$ cat src/rtl/traffic_phase_scheduler_if.sv
// Sensor/button inputs and phase outputs of the intersection sequencer.
// The master side drives sensors; the slave side is the scheduler.
interface traffic_phase_scheduler_if #(
    parameter int CW = 8
);
    logic          vs_nl;
    logic          vs_sl;
    logic          vs_el;
    logic          vs_wl;
    logic          psn;
    logic          pss;
    logic          pse;
    logic          psw;
    logic [4:0]    state1;
    logic [CW-1:0] phase_timer;
    logic [3:0]    ped_pending;
    logic [3:0]    left_pending;

    modport master (
        output vs_nl, vs_sl, vs_el, vs_wl,
        output psn, pss, pse, psw,
        input  state1, phase_timer,
        input  ped_pending, left_pending
    );

    modport slave (
        input  vs_nl, vs_sl, vs_el, vs_wl,
        input  psn, pss, pse, psw,
        output state1, phase_timer,
        output ped_pending, left_pending
    );
endinterface

$ cat src/rtl/traffic_phase_scheduler.sv
// Intersection phase sequencer: through greens, yellows and on-demand
// left-turn phases, with latched left-lane and pedestrian requests.
module traffic_phase_scheduler #(
    parameter int GREEN_CYC  = 20,
    parameter int LEFT_CYC   = 10,
    parameter int YELLOW_CYC = 4,
    parameter int CW         = 8
) (
    input logic CLK,
    input logic rst,
    traffic_phase_scheduler_if.slave bus
);

    typedef enum logic [4:0] {
        N_S     = 5'b00000,
        E_W     = 5'b00001,
        N_S_Y   = 5'b00010,
        E_W_Y   = 5'b00011,
        N_NL    = 5'b00100,
        N_NL_Y  = 5'b00101,
        S_SL    = 5'b00110,
        S_SL_Y  = 5'b00111,
        W_WL    = 5'b01000,
        W_WL_Y  = 5'b01001,
        E_EL    = 5'b01010,
        E_EL_Y  = 5'b01011,
        SL_NL   = 5'b01100,
        SL_NL_Y = 5'b01101,
        EL_WL   = 5'b01110,
        EL_WL_Y = 5'b01111
    } phase_t;

    localparam logic [CW-1:0] G_LOAD = CW'(GREEN_CYC - 1);
    localparam logic [CW-1:0] L_LOAD = CW'(LEFT_CYC - 1);
    localparam logic [CW-1:0] Y_LOAD = CW'(YELLOW_CYC - 1);

    phase_t        state_q;
    phase_t        state_d;
    phase_t        nxt;
    logic [CW-1:0] timer_q;
    logic [CW-1:0] timer_d;
    logic [3:0]    left_q;
    logic [3:0]    left_d;
    logic [3:0]    left_clr;
    logic [3:0]    ped_q;
    logic [3:0]    ped_d;
    logic [3:0]    ped_clr;
    logic          illegal;
    logic          adv;

    function automatic logic [CW-1:0] load_of(input phase_t p);
        logic [CW-1:0] v;
        v = L_LOAD;
        case (p)
            N_S, E_W: v = G_LOAD;
            N_S_Y, E_W_Y, N_NL_Y, S_SL_Y,
            W_WL_Y, E_EL_Y, SL_NL_Y, EL_WL_Y: v = Y_LOAD;
            default: v = L_LOAD;
        endcase
        return v;
    endfunction

    // successor of each phase, decided on registered requests only
    always_comb begin
        nxt = N_S_Y;
        case (state_q)
            N_S:     nxt = N_S_Y;
            N_S_Y: begin
                if (left_q[3] && left_q[2])
                    nxt = SL_NL;
                else if (left_q[3])
                    nxt = N_NL;
                else if (left_q[2])
                    nxt = S_SL;
                else
                    nxt = E_W;
            end
            N_NL:    nxt = N_NL_Y;
            S_SL:    nxt = S_SL_Y;
            SL_NL:   nxt = SL_NL_Y;
            N_NL_Y,
            S_SL_Y,
            SL_NL_Y: nxt = E_W;
            E_W:     nxt = E_W_Y;
            E_W_Y: begin
                if (left_q[1] && left_q[0])
                    nxt = EL_WL;
                else if (left_q[1])
                    nxt = E_EL;
                else if (left_q[0])
                    nxt = W_WL;
                else
                    nxt = N_S;
            end
            E_EL:    nxt = E_EL_Y;
            W_WL:    nxt = W_WL_Y;
            EL_WL:   nxt = EL_WL_Y;
            E_EL_Y,
            W_WL_Y,
            EL_WL_Y: nxt = N_S;
            default: nxt = N_S_Y;
        endcase
    end

    always_comb begin
        state_d = state_q;
        timer_d = timer_q - 1'b1;
        illegal = state_q[4];
        adv     = 1'b0;
        if (illegal) begin
            state_d = N_S_Y;
            timer_d = Y_LOAD;
            adv     = 1'b1;
        end else if (timer_q == '0) begin
            state_d = nxt;
            timer_d = load_of(nxt);
            adv     = 1'b1;
        end
    end

    // requests clear on the edge that enters their serving green
    always_comb begin
        left_clr = 4'b0000;
        ped_clr  = 4'b0000;
        if (adv) begin
            left_clr[3] = (state_d == N_NL) || (state_d == SL_NL);
            left_clr[2] = (state_d == S_SL) || (state_d == SL_NL);
            left_clr[1] = (state_d == E_EL) || (state_d == EL_WL);
            left_clr[0] = (state_d == W_WL) || (state_d == EL_WL);
            ped_clr[3]  = (state_d == E_W);
            ped_clr[2]  = (state_d == E_W);
            ped_clr[1]  = (state_d == N_S);
            ped_clr[0]  = (state_d == N_S);
        end
    end

    always_comb begin
        left_d = (left_q & ~left_clr)
               | {bus.vs_nl, bus.vs_sl, bus.vs_el, bus.vs_wl};
        ped_d  = (ped_q & ~ped_clr)
               | {bus.psn, bus.pss, bus.pse, bus.psw};
    end

    always_ff @(posedge CLK or negedge rst) begin
        if (!rst) begin
            state_q <= N_S;
            timer_q <= G_LOAD;
            left_q  <= 4'b0000;
            ped_q   <= 4'b0000;
        end else begin
            state_q <= state_d;
            timer_q <= timer_d;
            left_q  <= left_d;
            ped_q   <= ped_d;
        end
    end

    assign bus.state1       = state_q;
    assign bus.phase_timer  = timer_q;
    assign bus.ped_pending  = ped_q;
    assign bus.left_pending = left_q;

endmodule

$ cat src/flat_wrapper.sv
// flat-port wrapper written by rule: the top's interface ports become plain ports
module traffic_phase_scheduler_flat 
#(
    parameter int GREEN_CYC  = 20,
    parameter int LEFT_CYC   = 10,
    parameter int YELLOW_CYC = 4,
    parameter int CW         = 8
)
  (CLK, rst, bus_vs_nl, bus_vs_sl, bus_vs_el, bus_vs_wl, bus_psn, bus_pss, bus_pse, bus_psw, bus_state1, bus_phase_timer, bus_ped_pending, bus_left_pending);
  traffic_phase_scheduler_if #(.CW(CW)) bus_i ();
  input logic CLK;
  input logic rst;
  input wire logic [$bits(bus_i.vs_nl)-1:0] bus_vs_nl;
  input wire logic [$bits(bus_i.vs_sl)-1:0] bus_vs_sl;
  input wire logic [$bits(bus_i.vs_el)-1:0] bus_vs_el;
  input wire logic [$bits(bus_i.vs_wl)-1:0] bus_vs_wl;
  input wire logic [$bits(bus_i.psn)-1:0] bus_psn;
  input wire logic [$bits(bus_i.pss)-1:0] bus_pss;
  input wire logic [$bits(bus_i.pse)-1:0] bus_pse;
  input wire logic [$bits(bus_i.psw)-1:0] bus_psw;
  output wire logic [$bits(bus_i.state1)-1:0] bus_state1;
  output wire logic [$bits(bus_i.phase_timer)-1:0] bus_phase_timer;
  output wire logic [$bits(bus_i.ped_pending)-1:0] bus_ped_pending;
  output wire logic [$bits(bus_i.left_pending)-1:0] bus_left_pending;
  assign bus_i.vs_nl = bus_vs_nl;
  assign bus_i.vs_sl = bus_vs_sl;
  assign bus_i.vs_el = bus_vs_el;
  assign bus_i.vs_wl = bus_vs_wl;
  assign bus_i.psn = bus_psn;
  assign bus_i.pss = bus_pss;
  assign bus_i.pse = bus_pse;
  assign bus_i.psw = bus_psw;
  assign bus_state1 = bus_i.state1;
  assign bus_phase_timer = bus_i.phase_timer;
  assign bus_ped_pending = bus_i.ped_pending;
  assign bus_left_pending = bus_i.left_pending;
  traffic_phase_scheduler #(.GREEN_CYC(GREEN_CYC), .LEFT_CYC(LEFT_CYC), .YELLOW_CYC(YELLOW_CYC), .CW(CW)) u_core (.CLK(CLK), .rst(rst), .bus(bus_i));
endmodule
$ cat config.mk
export PLATFORM = asap7
export DESIGN_NAME = traffic_phase_scheduler_flat
export DESIGN_NICKNAME = d
export VERILOG_FILES = /design/src/rtl/traffic_phase_scheduler_if.sv /design/src/rtl/traffic_phase_scheduler.sv /design/src/flat_wrapper.sv
export SDC_FILE = /design/constraint.sdc
export NUM_CORES = 1
export LEC_CHECK = 0
export ABC_AREA = 0
export BUFFER_PORTS_ARGS = -buffer_cell BUFx3_ASAP7_75t_R
export CORE_MARGIN = 3
export CORE_UTILIZATION = 30
export CORNER = BC
export CTS_CLUSTER_DIAMETER = 10
export DETAILED_ROUTE_END_ITERATION = 10
export GPL_ROUTABILITY_DRIVEN = 0
export MAX_ROUTING_LAYER = M5
export PLACE_DENSITY = 0.63
export SLEW_MARGIN = 0
export SYNTH_ARGS = -nofsm -noshare
export SYNTH_HDL_FRONTEND = slang
export SYNTH_SLANG_ARGS = --single-unit
$ cat constraint.sdc
# times in ps, capacitances in fF
create_clock -name CLK -period 230 [get_ports CLK]
set_input_delay 0 -clock CLK [delete_from_list [all_inputs] [get_ports CLK]]
set_output_delay 0 -clock CLK [all_outputs]
set_load 10 [all_outputs]
# After elaboration in Yosys (flattened, before gate mapping)
# Memory sizes are Yosys's and may differ from the RTL's.
# Cells that the tools add are included.
# totals
n_memories	1
romBits	48
output_inout_bits	21
ff_bits	21
# mem_list
name	depth	width	read_ports	rd_ports_with_merged_regs	write_ports	line_no	rtl
(name not given)	16	3	1	0	0	traffic_phase_scheduler.sv:54	case (p)
# op_classes
muxes	16
add_sub_neg	1
n_eq_ne	22
reduce_logical	10
n_bitwise	6
# ops
op	n
== test 5 x 4 -> 1 bit, second input constant	12
case mux 5 bit (11 select lines)	1
== test 5 x 3 -> 1 bit, second input constant	6
2-to-1 mux 5 bit	6
2-to-1 mux 8 bit	3
2-to-1 mux 4 bit	3
== test 5 x 1 -> 1 bit, second input constant	2
== test 5 x 2 -> 1 bit, second input constant	2
bitwise AND 4 bit	2
zero test 8 bit	1
inverter 4 bit	2
OR 4 bit	2
subtractor 8 x 1 -> 8 bit, second input constant	1
OR reduction 3 bit	2
zero test 5 bit	1
logical OR 1 bit	4
2-to-1 mux 3 bit	1
logical AND 1 bit	2
2-to-1 mux 1 bit	2

# Logic depth before layout (Yosys ltp)
# Gate-level depths: netlist of the first run.
# logic_depth
depth_word	12
depth_mapped	8
depth_no_buf	7

# Worst setup path before layout of the first run
# Ideal clock, no wire load.
# synth_timing
kind	reg-to-reg
startpoint	reg u_core.state_q[0] (netlist: u_core.bus.state1[0])
endpoint	reg u_core.left_q[2] (netlist: u_core.bus.left_pending[2])
setup_ps	15.4
arrival_ps	210.7
period_less_slack_ps	226.1
path_stages_with_launch	7
path_slack_ps	3.9
cell_sequence	DFFASRHQNx1 -> INVx1 -> OR5x1 -> OA211x2 -> AOI21x1 -> XNOR2x2 -> AOI22x1
# synth_via
elab_chain_cells	11
elab_cells_between_ends	27
classes_between	eq/ne (17); mux (4); bitwise (3); reduce/logical (3)
# synth_lines
element	line_no	rtl
start: declaration	traffic_phase_scheduler.sv:37	phase_t state_q;
start signal: assignment	traffic_phase_scheduler.sv:151	state_q <= state_d;
== test 5 x 4 -> 1 bit or == test 5 x 3 -> 1 bit (tied branches)	traffic_phase_scheduler.sv:66	case (state_q)
OR reduction 3 bit	traffic_phase_scheduler.sv:66	
case mux 5 bit (11 select lines) *	traffic_phase_scheduler.sv:66	
2-to-1 mux 5 bit *	traffic_phase_scheduler.sv:114	end else if (timer_q == '0) begin
2-to-1 mux 5 bit *	traffic_phase_scheduler.sv:110	if (illegal) begin
named net u_core.state_d[3]	traffic_phase_scheduler.sv:38	phase_t state_d;
== test 5 x 3 -> 1 bit or == test 5 x 4 -> 1 bit (tied branches)	traffic_phase_scheduler.sv:127	left_clr[2] = (state_d == S_SL) || (state_d == SL_NL);
logical OR 1 bit *	traffic_phase_scheduler.sv:127	
2-to-1 mux 4 bit *	traffic_phase_scheduler.sv:125	if (adv) begin
inverter 4 bit *	traffic_phase_scheduler.sv:138	left_d = (left_q & ~left_clr)
bitwise AND 4 bit *	traffic_phase_scheduler.sv:138	
OR 4 bit *	traffic_phase_scheduler.sv:139	| {bus.vs_nl, bus.vs_sl, bus.vs_el, bus.vs_wl};
named net u_core.left_d[2]	traffic_phase_scheduler.sv:43	logic [3:0] left_d;
end signal: assignment	traffic_phase_scheduler.sv:153	left_q <= left_d;
end: declaration	traffic_phase_scheduler.sv:42	logic [3:0] left_q;
# The timed path passes the listed nets; every way through them passes the cells marked *.

# Final worst setup path of the first run
# layout_timing
startpoint	reg u_core.timer_q[0] (netlist: u_core.bus.phase_timer[0])
endpoint	reg u_core.ped_q[0] (netlist: u_core.bus.ped_pending[0])
# layout_via
elab_chain_cells	8
elab_cells_between_ends	10
classes_between	mux (5); bitwise (3); reduce/logical (2)
# layout_lines
element	line_no	rtl
start: declaration	traffic_phase_scheduler.sv:40	logic [CW-1:0] timer_q;
start signal: assignment	traffic_phase_scheduler.sv:152	timer_q <= timer_d;
zero test 8 bit	traffic_phase_scheduler.sv:114	
2-to-1 mux 5 bit	traffic_phase_scheduler.sv:114	
2-to-1 mux 5 bit	traffic_phase_scheduler.sv:110	
named net u_core.state_d[2]	traffic_phase_scheduler.sv:38	
zero test 5 bit	traffic_phase_scheduler.sv:133	ped_clr[0] = (state_d == N_S);
2-to-1 mux 4 bit	traffic_phase_scheduler.sv:125	
inverter 4 bit	traffic_phase_scheduler.sv:140	ped_d = (ped_q & ~ped_clr)
bitwise AND 4 bit	traffic_phase_scheduler.sv:140	
OR 4 bit	traffic_phase_scheduler.sv:141	| {bus.psn, bus.pss, bus.pse, bus.psw};
named net u_core.ped_d[0]	traffic_phase_scheduler.sv:46	logic [3:0] ped_d;
end signal: assignment	traffic_phase_scheduler.sv:154	ped_q <= ped_d;
end: declaration	traffic_phase_scheduler.sv:45	logic [3:0] ped_q;
# The timed path passes the listed nets, and every way through them passes these cells.

==> results of run 1 <==
path summary, 6_finish.rpt:
check	from	to	cells past startpoint
setup / recovery	u_core.bus.phase_timer[0]	u_core.bus.ped_pending[0]	7
max in group asynchronous	rst	u_core.bus.phase_timer[1]	4
hold / removal	rst	u_core.bus.left_pending[0]	4
hold reg to reg	u_core.bus.left_pending[2]	u_core.bus.left_pending[2]	1
min in group CLK	bus_vs_nl	u_core.bus.left_pending[3]	5
setup reg to reg	u_core.bus.phase_timer[0]	u_core.bus.ped_pending[0]	7
placed cells by master, fill, tap and decap left out:
cell and n:
OA21x2 3, OAI21x1 1, AND3x1 2, OR5x1 3
BUFx3 40, AOI21x1 4, OR4x1 2, AOI22x1 1
NAND2x2 1, AND4x2 2, NOR2x1 3, BUFx8 1
OR2x2 1, NAND2x1 3, OA31x2 1, XNOR2x2 3
AO21x1 11, BUFx2 30, AO21x2 4, DFFASRHQNx1 20
TIELOx1 1, AO22x1 1, OR3x1 4, INVx1 21
OA22x2 2, TIEHIx1 20, AND4x1 1, AND2x4 1
INVx2 2, AND2x2 9, OA211x2 2, AOI211x1 1
AO221x1 1
layer usage:
metal	global-route usage [%]	vias to the layer above	wire, µm
M1	-	536	-
M2	5.44	741	140
M3	5.28	69	191
M4	2.33	17	68
M5	0.676	0	13
M6	-	0	0
M7	-	-	0
cell type report:
| cell class | count | area, µm² | area share (%) |
|---|---|---|---|
| well taps | 52 | 1.52 | 6.29 |
| tie cells | 21 | 0.919 | 3.81 |
| clock buffers | 4 | 0.394 | 1.63 |
| multi-input cells | 67 | 7.19 | 29.8 |
| inverters | 23 | 1.04 | 4.30 |
| repair buffers | 67 | 5.47 | 22.7 |
| flip-flops and latches | 20 | 7.58 | 31.5 |
power by group:
group / internal (mW) / total, mW / switching, mW
Clock: 0.0373 / 0.0785 / 0.0412
Sequential: 0.156 / 0.189 / 0.0331
Combinational: 0.183 / 0.435 / 0.251
Total: 0.377 / 0.702 / 0.326
metrics by stage:
| step | hold WS (ps) | power [mW] | area (µm²) | setup slack (ps) | instances |
|---|---|---|---|---|---|
| after floorplan | -25.8 | 0.510 | 16.8 | 3.86 | 133 |
| after global placement | 3.50 | 0.617 | 21.3 | 20.1 | 219 |
| after detailed placement | 4.36 | 0.617 | 21.3 | 19.2 | 219 |
| after CTS | 4.89 | 0.703 | 23.7 | 3.74 | 250 |
| after global routing | 3.78 | 0.725 | 24.1 | 1.38 | 254 |
| final | 3.04 | 0.702 | 24.1 | 4.61 | 254 |
flip-flops by register name (all words and copies together) (netlist names):
register,count
u_core.bus.ped_pending,4
u_core.bus.left_pending,4
u_core.bus.state1,4
u_core.bus.phase_timer,8
cells by family after synthesis:
group                     Yosys count
buffers and inverters              25
other                               2
xor gates and xnor gates            3
AOI/OAI and AO/OA                  32
and+or+nand+nor                    32
DFF                                20
worst min-delay path: stages:
cell and delay [ps]:
BUFx2 10, BUFx2 11, BUFx3 11, BUFx2 33
cell usage after synthesis (2+ instances only):
cell type / instances / area (µm²)
AO21x1: 11 / 0.962
AND3x1: 2 / 0.175
OA22x2: 2 / 0.292
BUFx2: 2 / 0.146
NAND2x1: 4 / 0.350
DFFASRHQNx1: 20 / 7.58
AND4x2: 2 / 0.233
OR4x1: 2 / 0.204
OR3x1: 4 / 0.350
OA211x2: 2 / 0.233
OR5x1: 3 / 0.350
XNOR2x2: 3 / 0.481
OA21x2: 3 / 0.306
AND2x2: 9 / 0.787
INVx1: 21 / 0.919
AOI21x1: 4 / 0.467
INVx2: 2 / 0.117
NOR2x1: 3 / 0.262
AO21x2: 4 / 0.408
what timing repair did:
| item | 4_1_cts | 5_1_grt |
|---|---|---|
| setup endpoints to repair | 0 | 2 |
| hold endpoints to repair | 28 | 0 |
| setup buffers | 0 | 4 |
| gates resized for setup | 0 | 1 |
| hold buffers | 27 | 0 |
==> summary.txt, run 1 <==
STA
  • Unrepaired setup endpoints after global routing: no
  • Fin crit share: 98.0%
  • Rel. slew slack: 78.8%
  • Setup-failing EPs final: 0
  • Max Clk Rate: 4440 MHz
  • Minimum clock period: 225 ps
  • Clock Skew: 2.63 ps
  • Count of pins over their slew limit: 0
  • Worst slew pin tran: 67.9 ps
  • Final Hold Fails: 0
  • Setup TNS: 0 ps

Setup path
  • CP top delay family: simple AND/OR/NAND/NOR gates
  • Worst setup SP type: flop
  • Delay of the slowest cell on the worst path: around 46 ps
  • Crit path DAT: 258 ps
  • Worst Path Class, Setup: reg -> reg
  • Worst Path Required: 263 ps
  • Worst setup EP type: flop
  • Most frequent CP cell: AND4x2
  • Crit-path max FO: 5
  • Flop-to-flop setup slack: 5 ps
  • CP cell instances: AND4x2, AND2x4, AND4x2, AOI21x1, OR5x1, AO21x2, BUFx2
  • Crit path buf inv count: 1
  • Slowest CP cell: DFFASRHQNx1

Floorplanning
  • Full die area: 177 µm²
  • Core footprint: between 50 and 60 µm²
  • Rows: 26
  • Die height: 13.3 µm
  • Starting density of the core: a little under a third
  • I/O Pins: 31
  • Die X: 13.3 µm

Clocking
  • H-tree levels: 1
  • Clock sink count: 20
  • Worst-path clk slew: around 25 ps
  • CTS Buffer Depth: 2
  • Num CTS Buffers: 3
  • TritonCTS clock tree: built
  • Clock Latency Late Sink: 35 ps
  • Root buffer cell: BUFx2

Layout
  • Layout fillers: around 260
  • NumNets Final: 213
  • Final core occ: 47.4%
  • Proportion of layout cells with a drive suffix above 1: about 50%
  • Area growth from synthesis to layout: 50.8%
  • Inserted Diodes: 0

Synth
  • XOR/XNOR Fraction of Synth Area: about 3%
  • Mean Syn Cell Area: about 0.14 µm²
  • Adder-cell area share of the yosys netlist: 0%
  • Largest family of logic cells by synthesized area: compound AO/OA/AOI/OAI gates
  • Post-synthesis instance total: 114
  • Compound-Gate Fraction of Synth Area: 22.5%
  • Seq cells post-synth: 20
  • Register area share after synthesis: 47.4%
  • Synthesized area: roughly 16 µm²
  • Yosys Warn Count: 1
  • Asr flop ratio synth: 100%
  • Synth Flop Type: DFFASRHQNx1
  • Simple-gate share of the synthesized area: approximately a fifth
  • Synth unique cells: 30

GRT
  • Total GRT Usage: under 10%
  • Largest net degree at the start of global routing: 21
  • Vias in the first global route: 1259
  • Grt total ovfl: 0
  • First-pass GRT wire length: 642 µm

Drt
  • DRC: 0
  • Via count: 1363
  • Vias per inst: 5.37
  • Initial DRC count: 15
  • DR pass1 iterations: 2
  • Drt total wl: 413 µm
  • Final ANT Viol Nets: 0
  • Wire per inst: 1.63 µm

Flow run
  • # Max-Cap Violations: 0

Placed design
  • DP HPWL: between 300 and 400 µm
  • IO Port Bufs: 29

Power
  • VDD IR max: 5.06 mV
  • Pwr dens: approximately 29000 nW/µm²
  • Lkg Pwr: 14.4 nW

Status
  • Outcome: finished, final reports clean

Hold path
  • Hold WC Path Type: in -> async
No activity file was read; power rests on OpenSTA's default activity.
==> inputs of run 2 (changes only) <==
--- a/config.mk
+++ b/config.mk
@@ -6,15 +6,15 @@
 export NUM_CORES = 1
 export LEC_CHECK = 0
 export ABC_AREA = 0
+export ABC_CLOCK_PERIOD_IN_PS = 230
 export BUFFER_PORTS_ARGS = -buffer_cell BUFx3_ASAP7_75t_R
-export CORE_MARGIN = 3
-export CORE_UTILIZATION = 30
+export CORE_UTILIZATION = 53
 export CORNER = BC
 export CTS_CLUSTER_DIAMETER = 10
 export DETAILED_ROUTE_END_ITERATION = 10
 export GPL_ROUTABILITY_DRIVEN = 0
 export MAX_ROUTING_LAYER = M5
-export PLACE_DENSITY = 0.63
+export PLACE_DENSITY = 0.92
 export SLEW_MARGIN = 0
 export SYNTH_ARGS = -nofsm -noshare
 export SYNTH_HDL_FRONTEND = slang
==> run 2 against run 1 <==
  * Worst hold slack better by 2.4 ps
  * Clock power down 27%
  * First-iteration DRC count up 33%
  * Global-route usage up 7.4 points
  * Highest routed layer unchanged
==> summary.txt, run 2 (same netlist as run 1, synthesis figures left out) <==
STA
  • Setup TNS: 0 ps (unchanged)
  • Fin crit share: 98.4% (was 98.0%)
  • Rel. slew slack: 78.6% (was 78.8%)
  • Setup-failing EPs final: 0 (unchanged)
  • Unrepaired setup endpoints after global routing: no (unchanged)
  • Hold Slack: 5.47 ps (was 3.04 ps)
  • Count of pins over their slew limit: 0 (unchanged)
  • Worst slew pin tran: 68.6 ps (was 67.9 ps)
  • Clock Skew: 2.58 ps (was 2.63 ps)
  • Final Hold Fails: 0 (unchanged)
  • Minimum clock period: 226 ps (was 225 ps)
  • Max Clk Rate: 4420 MHz (was 4440 MHz)

Layout
  • Max reg flops: 8 (unchanged)
  • Area growth from synthesis to layout: 43.9% (was 50.8%)
  • Layout fillers: 136 (was 257)
  • Inserted Diodes: 0 (unchanged)
  • Proportion of layout cells with a drive suffix above 1: 48.2% (was 50.5%)
  • Commonest non-fill, non-tap cell in the layout: BUFx3 (unchanged)
  • Commonest non-fill, non-tap cells in the layout: 34 x BUFx3, 30 x BUFx2, 21 x INVx1, 20 x DFFASRHQNx1, 20 x TIEHIx1 (was 40 x BUFx3, 30 x BUFx2, 21 x INVx1, 20 x DFFASRHQNx1, 20 x TIEHIx1)
  • NumNets Final: 207 (was 213)

Power
  • Switch Pwr: 0.316 mW (was 0.326 mW)
  • Sequential share of power: 28.4% (was 26.9%)
  • Pwr dens: 28800 nW/µm² (was 29100 nW/µm²)
  • VDD IR max: 16.5 mV (was 5.06 mV)
  • Sw Share: 47.7% (was 46.4%)
  • Lkg Pwr: 13.4 nW (was 14.4 nW)
  • Internal: 0.346 mW (was 0.377 mW)
  • Clock Power Share: 8.6% (was 11.2%)
  • Share of power burned in combinational logic: 62.9% (was 61.9%)

Floorplanning
  • Core footprint: 29.5 µm² (was 50.8 µm²)
  • Die X: 7.49 µm (was 13.3 µm)
  • I/O Pins: 31 (unchanged)
  • Rows: 20 (was 26)
  • Die height: 7.49 µm (was 13.3 µm)
  • Full die area: 56.1 µm² (was 177 µm²)
  • Starting density of the core: 54.3% (was 31.5%)

Setup path
  • Delay of the slowest cell on the worst path: 54 ps (was 46 ps)
  • Worst setup EP type: flop (unchanged)
  • CP top delay family: compound AO/OA/AOI/OAI gates (was simple AND/OR/NAND/NOR gates)
  • Crit-path max FO: 6 (was 5)
  • FF-to-FF End: u_core.bus.ped_pending[0] (unchanged)
  • Flop-to-flop setup slack: 4 ps (was 5 ps)
  • Slowest CP cell: DFFASRHQNx1 (unchanged)
  • RR Startpoint: u_core.bus.state1[0] (was u_core.bus.phase_timer[0])
  • R2R depth: 7 (unchanged)
  • Worst setup SP type: flop (unchanged)
  • Worst Path Class, Setup: reg -> reg (unchanged)
  • CP Capture Point: u_core.bus.ped_pending[0] (unchanged)
  • Crit path buf inv count: 2 (was 1)
  • Most frequent CP cell: OR5x1 (was AND4x2)
  • Worst Path Required: 254 ps (was 263 ps)
  • Crit path DAT: 251 ps (was 258 ps)
  • Worst Setup SP: u_core.bus.state1[0] (was u_core.bus.phase_timer[0])
  • Number of cells on the critical path: 7 (unchanged)
  • CP cell instances: INVx1, OR5x1, OA211x2, AOI21x1, OR5x1, AO21x2, BUFx2 (was AND4x2, AND2x4, AND4x2, AOI21x1, OR5x1, AO21x2, BUFx2)

Clocking
  • Hold-fix buffers, CTS: 25 (was 27)
  • Post-CTS sizing: 0 (unchanged)
  • Root buffer cell: BUFx2 (unchanged)
  • TritonCTS clock tree: built (unchanged)
  • H-tree levels: 1 (unchanged)
  • Worst-path clk slew: 24 ps (was 25 ps)
  • CTS Buffer Depth: 2 (unchanged)
  • Post-CTS Setup Inserts: 0 (unchanged)
  • Num CTS Buffers: 3 (unchanged)
  • Clock sink count: 20 (unchanged)
  • Clock Latency Late Sink: 34 ps (was 35 ps)

Drt
  • DR pass1 iterations: 3 (was 2)
  • DRC: 0 (unchanged)
  • Vias per inst: 5.74 (was 5.37)
  • Initial DRC count: 20 (was 15)
  • Wire per inst: 1.57 µm (was 1.63 µm)
  • Final ANT Viol Nets: 0 (unchanged)
  • Drt total wl: 369 µm (was 413 µm)
  • Via count: 1348 (was 1363)

GRT
  • Vias in the first global route: 1337 (was 1259)
  • First-pass GRT wire length: 617 µm (was 642 µm)
  • Total GRT Usage: 11.1% (was 3.64%)
  • Largest net degree at the start of global routing: 21 (unchanged)
  • Grt total ovfl: 0 (unchanged)

Placed design
  • DP HPWL: 274 µm (was 330 µm)
  • IO Port Bufs: 29 (unchanged)

Status
  • Outcome: finished, final reports clean (unchanged)

Hold path
  • Hold WC Path Type: in -> async (unchanged)

Flow run
  • # Max-Cap Violations: 0 (unchanged)
run 2: worst reg2reg max path, delay by kind of cell (launching register included):
family / cells / stage delay (ps)
simple gates: 2 / 62
buf+inv: 2 / 34
flops: 1 / 54
compound gates: 3 / 67
run 2: layout make-up:
cell class	instances	area [µm²]	area share, %
Tie cell	21	0.919	3.99
Clock buffer	3	0.219	0.951
Tap cell	40	1.17	5.07
Timing Repair Buffer	61	4.94	21.5
Multi-Input combinational cell	67	7.13	31.0
Inverter	23	1.04	4.50
Sequential cell	20	7.58	33.0
run 2: through the flow:
step	power (mW)	area, µm²	setup slack, ps	std cells	utilization (%)
after floorplan	0.510	16.8	3.86	133	-
after global placement	0.590	20.8	21.4	205	70.6
after detailed placement	0.597	20.8	20.8	205	70.6
after CTS	0.659	22.8	5.75	233	77.6
after global routing	0.682	23.0	0.255	235	78.1
final	0.662	23.0	3.77	235	78.1
run 2: worst min path at each step:
stage / cells past startpoint / to / from / slack [ps]
6_report: 4 / u_core.bus.phase_timer[2] / rst / 5
3_5_place_dp: 1 / u_core.bus.phase_timer[2] / rst / 4
2_1_floorplan: 0 / u_core.bus.phase_timer[0] / rst / -26
4_1_cts: 5 / u_core.bus.left_pending[2] / bus_vs_sl / 0.4
5_1_grt: 4 / u_core.bus.phase_timer[2] / rst / 6
3_3_place_gp: 1 / u_core.bus.phase_timer[2] / rst / 4
run 2: per-layer routing:
metal	track usage, %	wire length, µm	vias to the layer above
M7	-	0	-
M6	-	0	0
M5	2.44	12	0
M4	3.55	49	16
M3	18.5	195	102
M2	16.8	112	707
M1	-	-	523
run 2: power groups by stage:
stage	clock (mW)	sequential [mW]	combinational (mW)
2_1_floorplan	0	0.189	0.321
5_1_grt	0.0613	0.191	0.430
6_report	0.0570	0.188	0.416
3_5_place_dp	0	0.192	0.405
3_3_place_gp	0	0.190	0.400
4_1_cts	0.0567	0.188	0.415
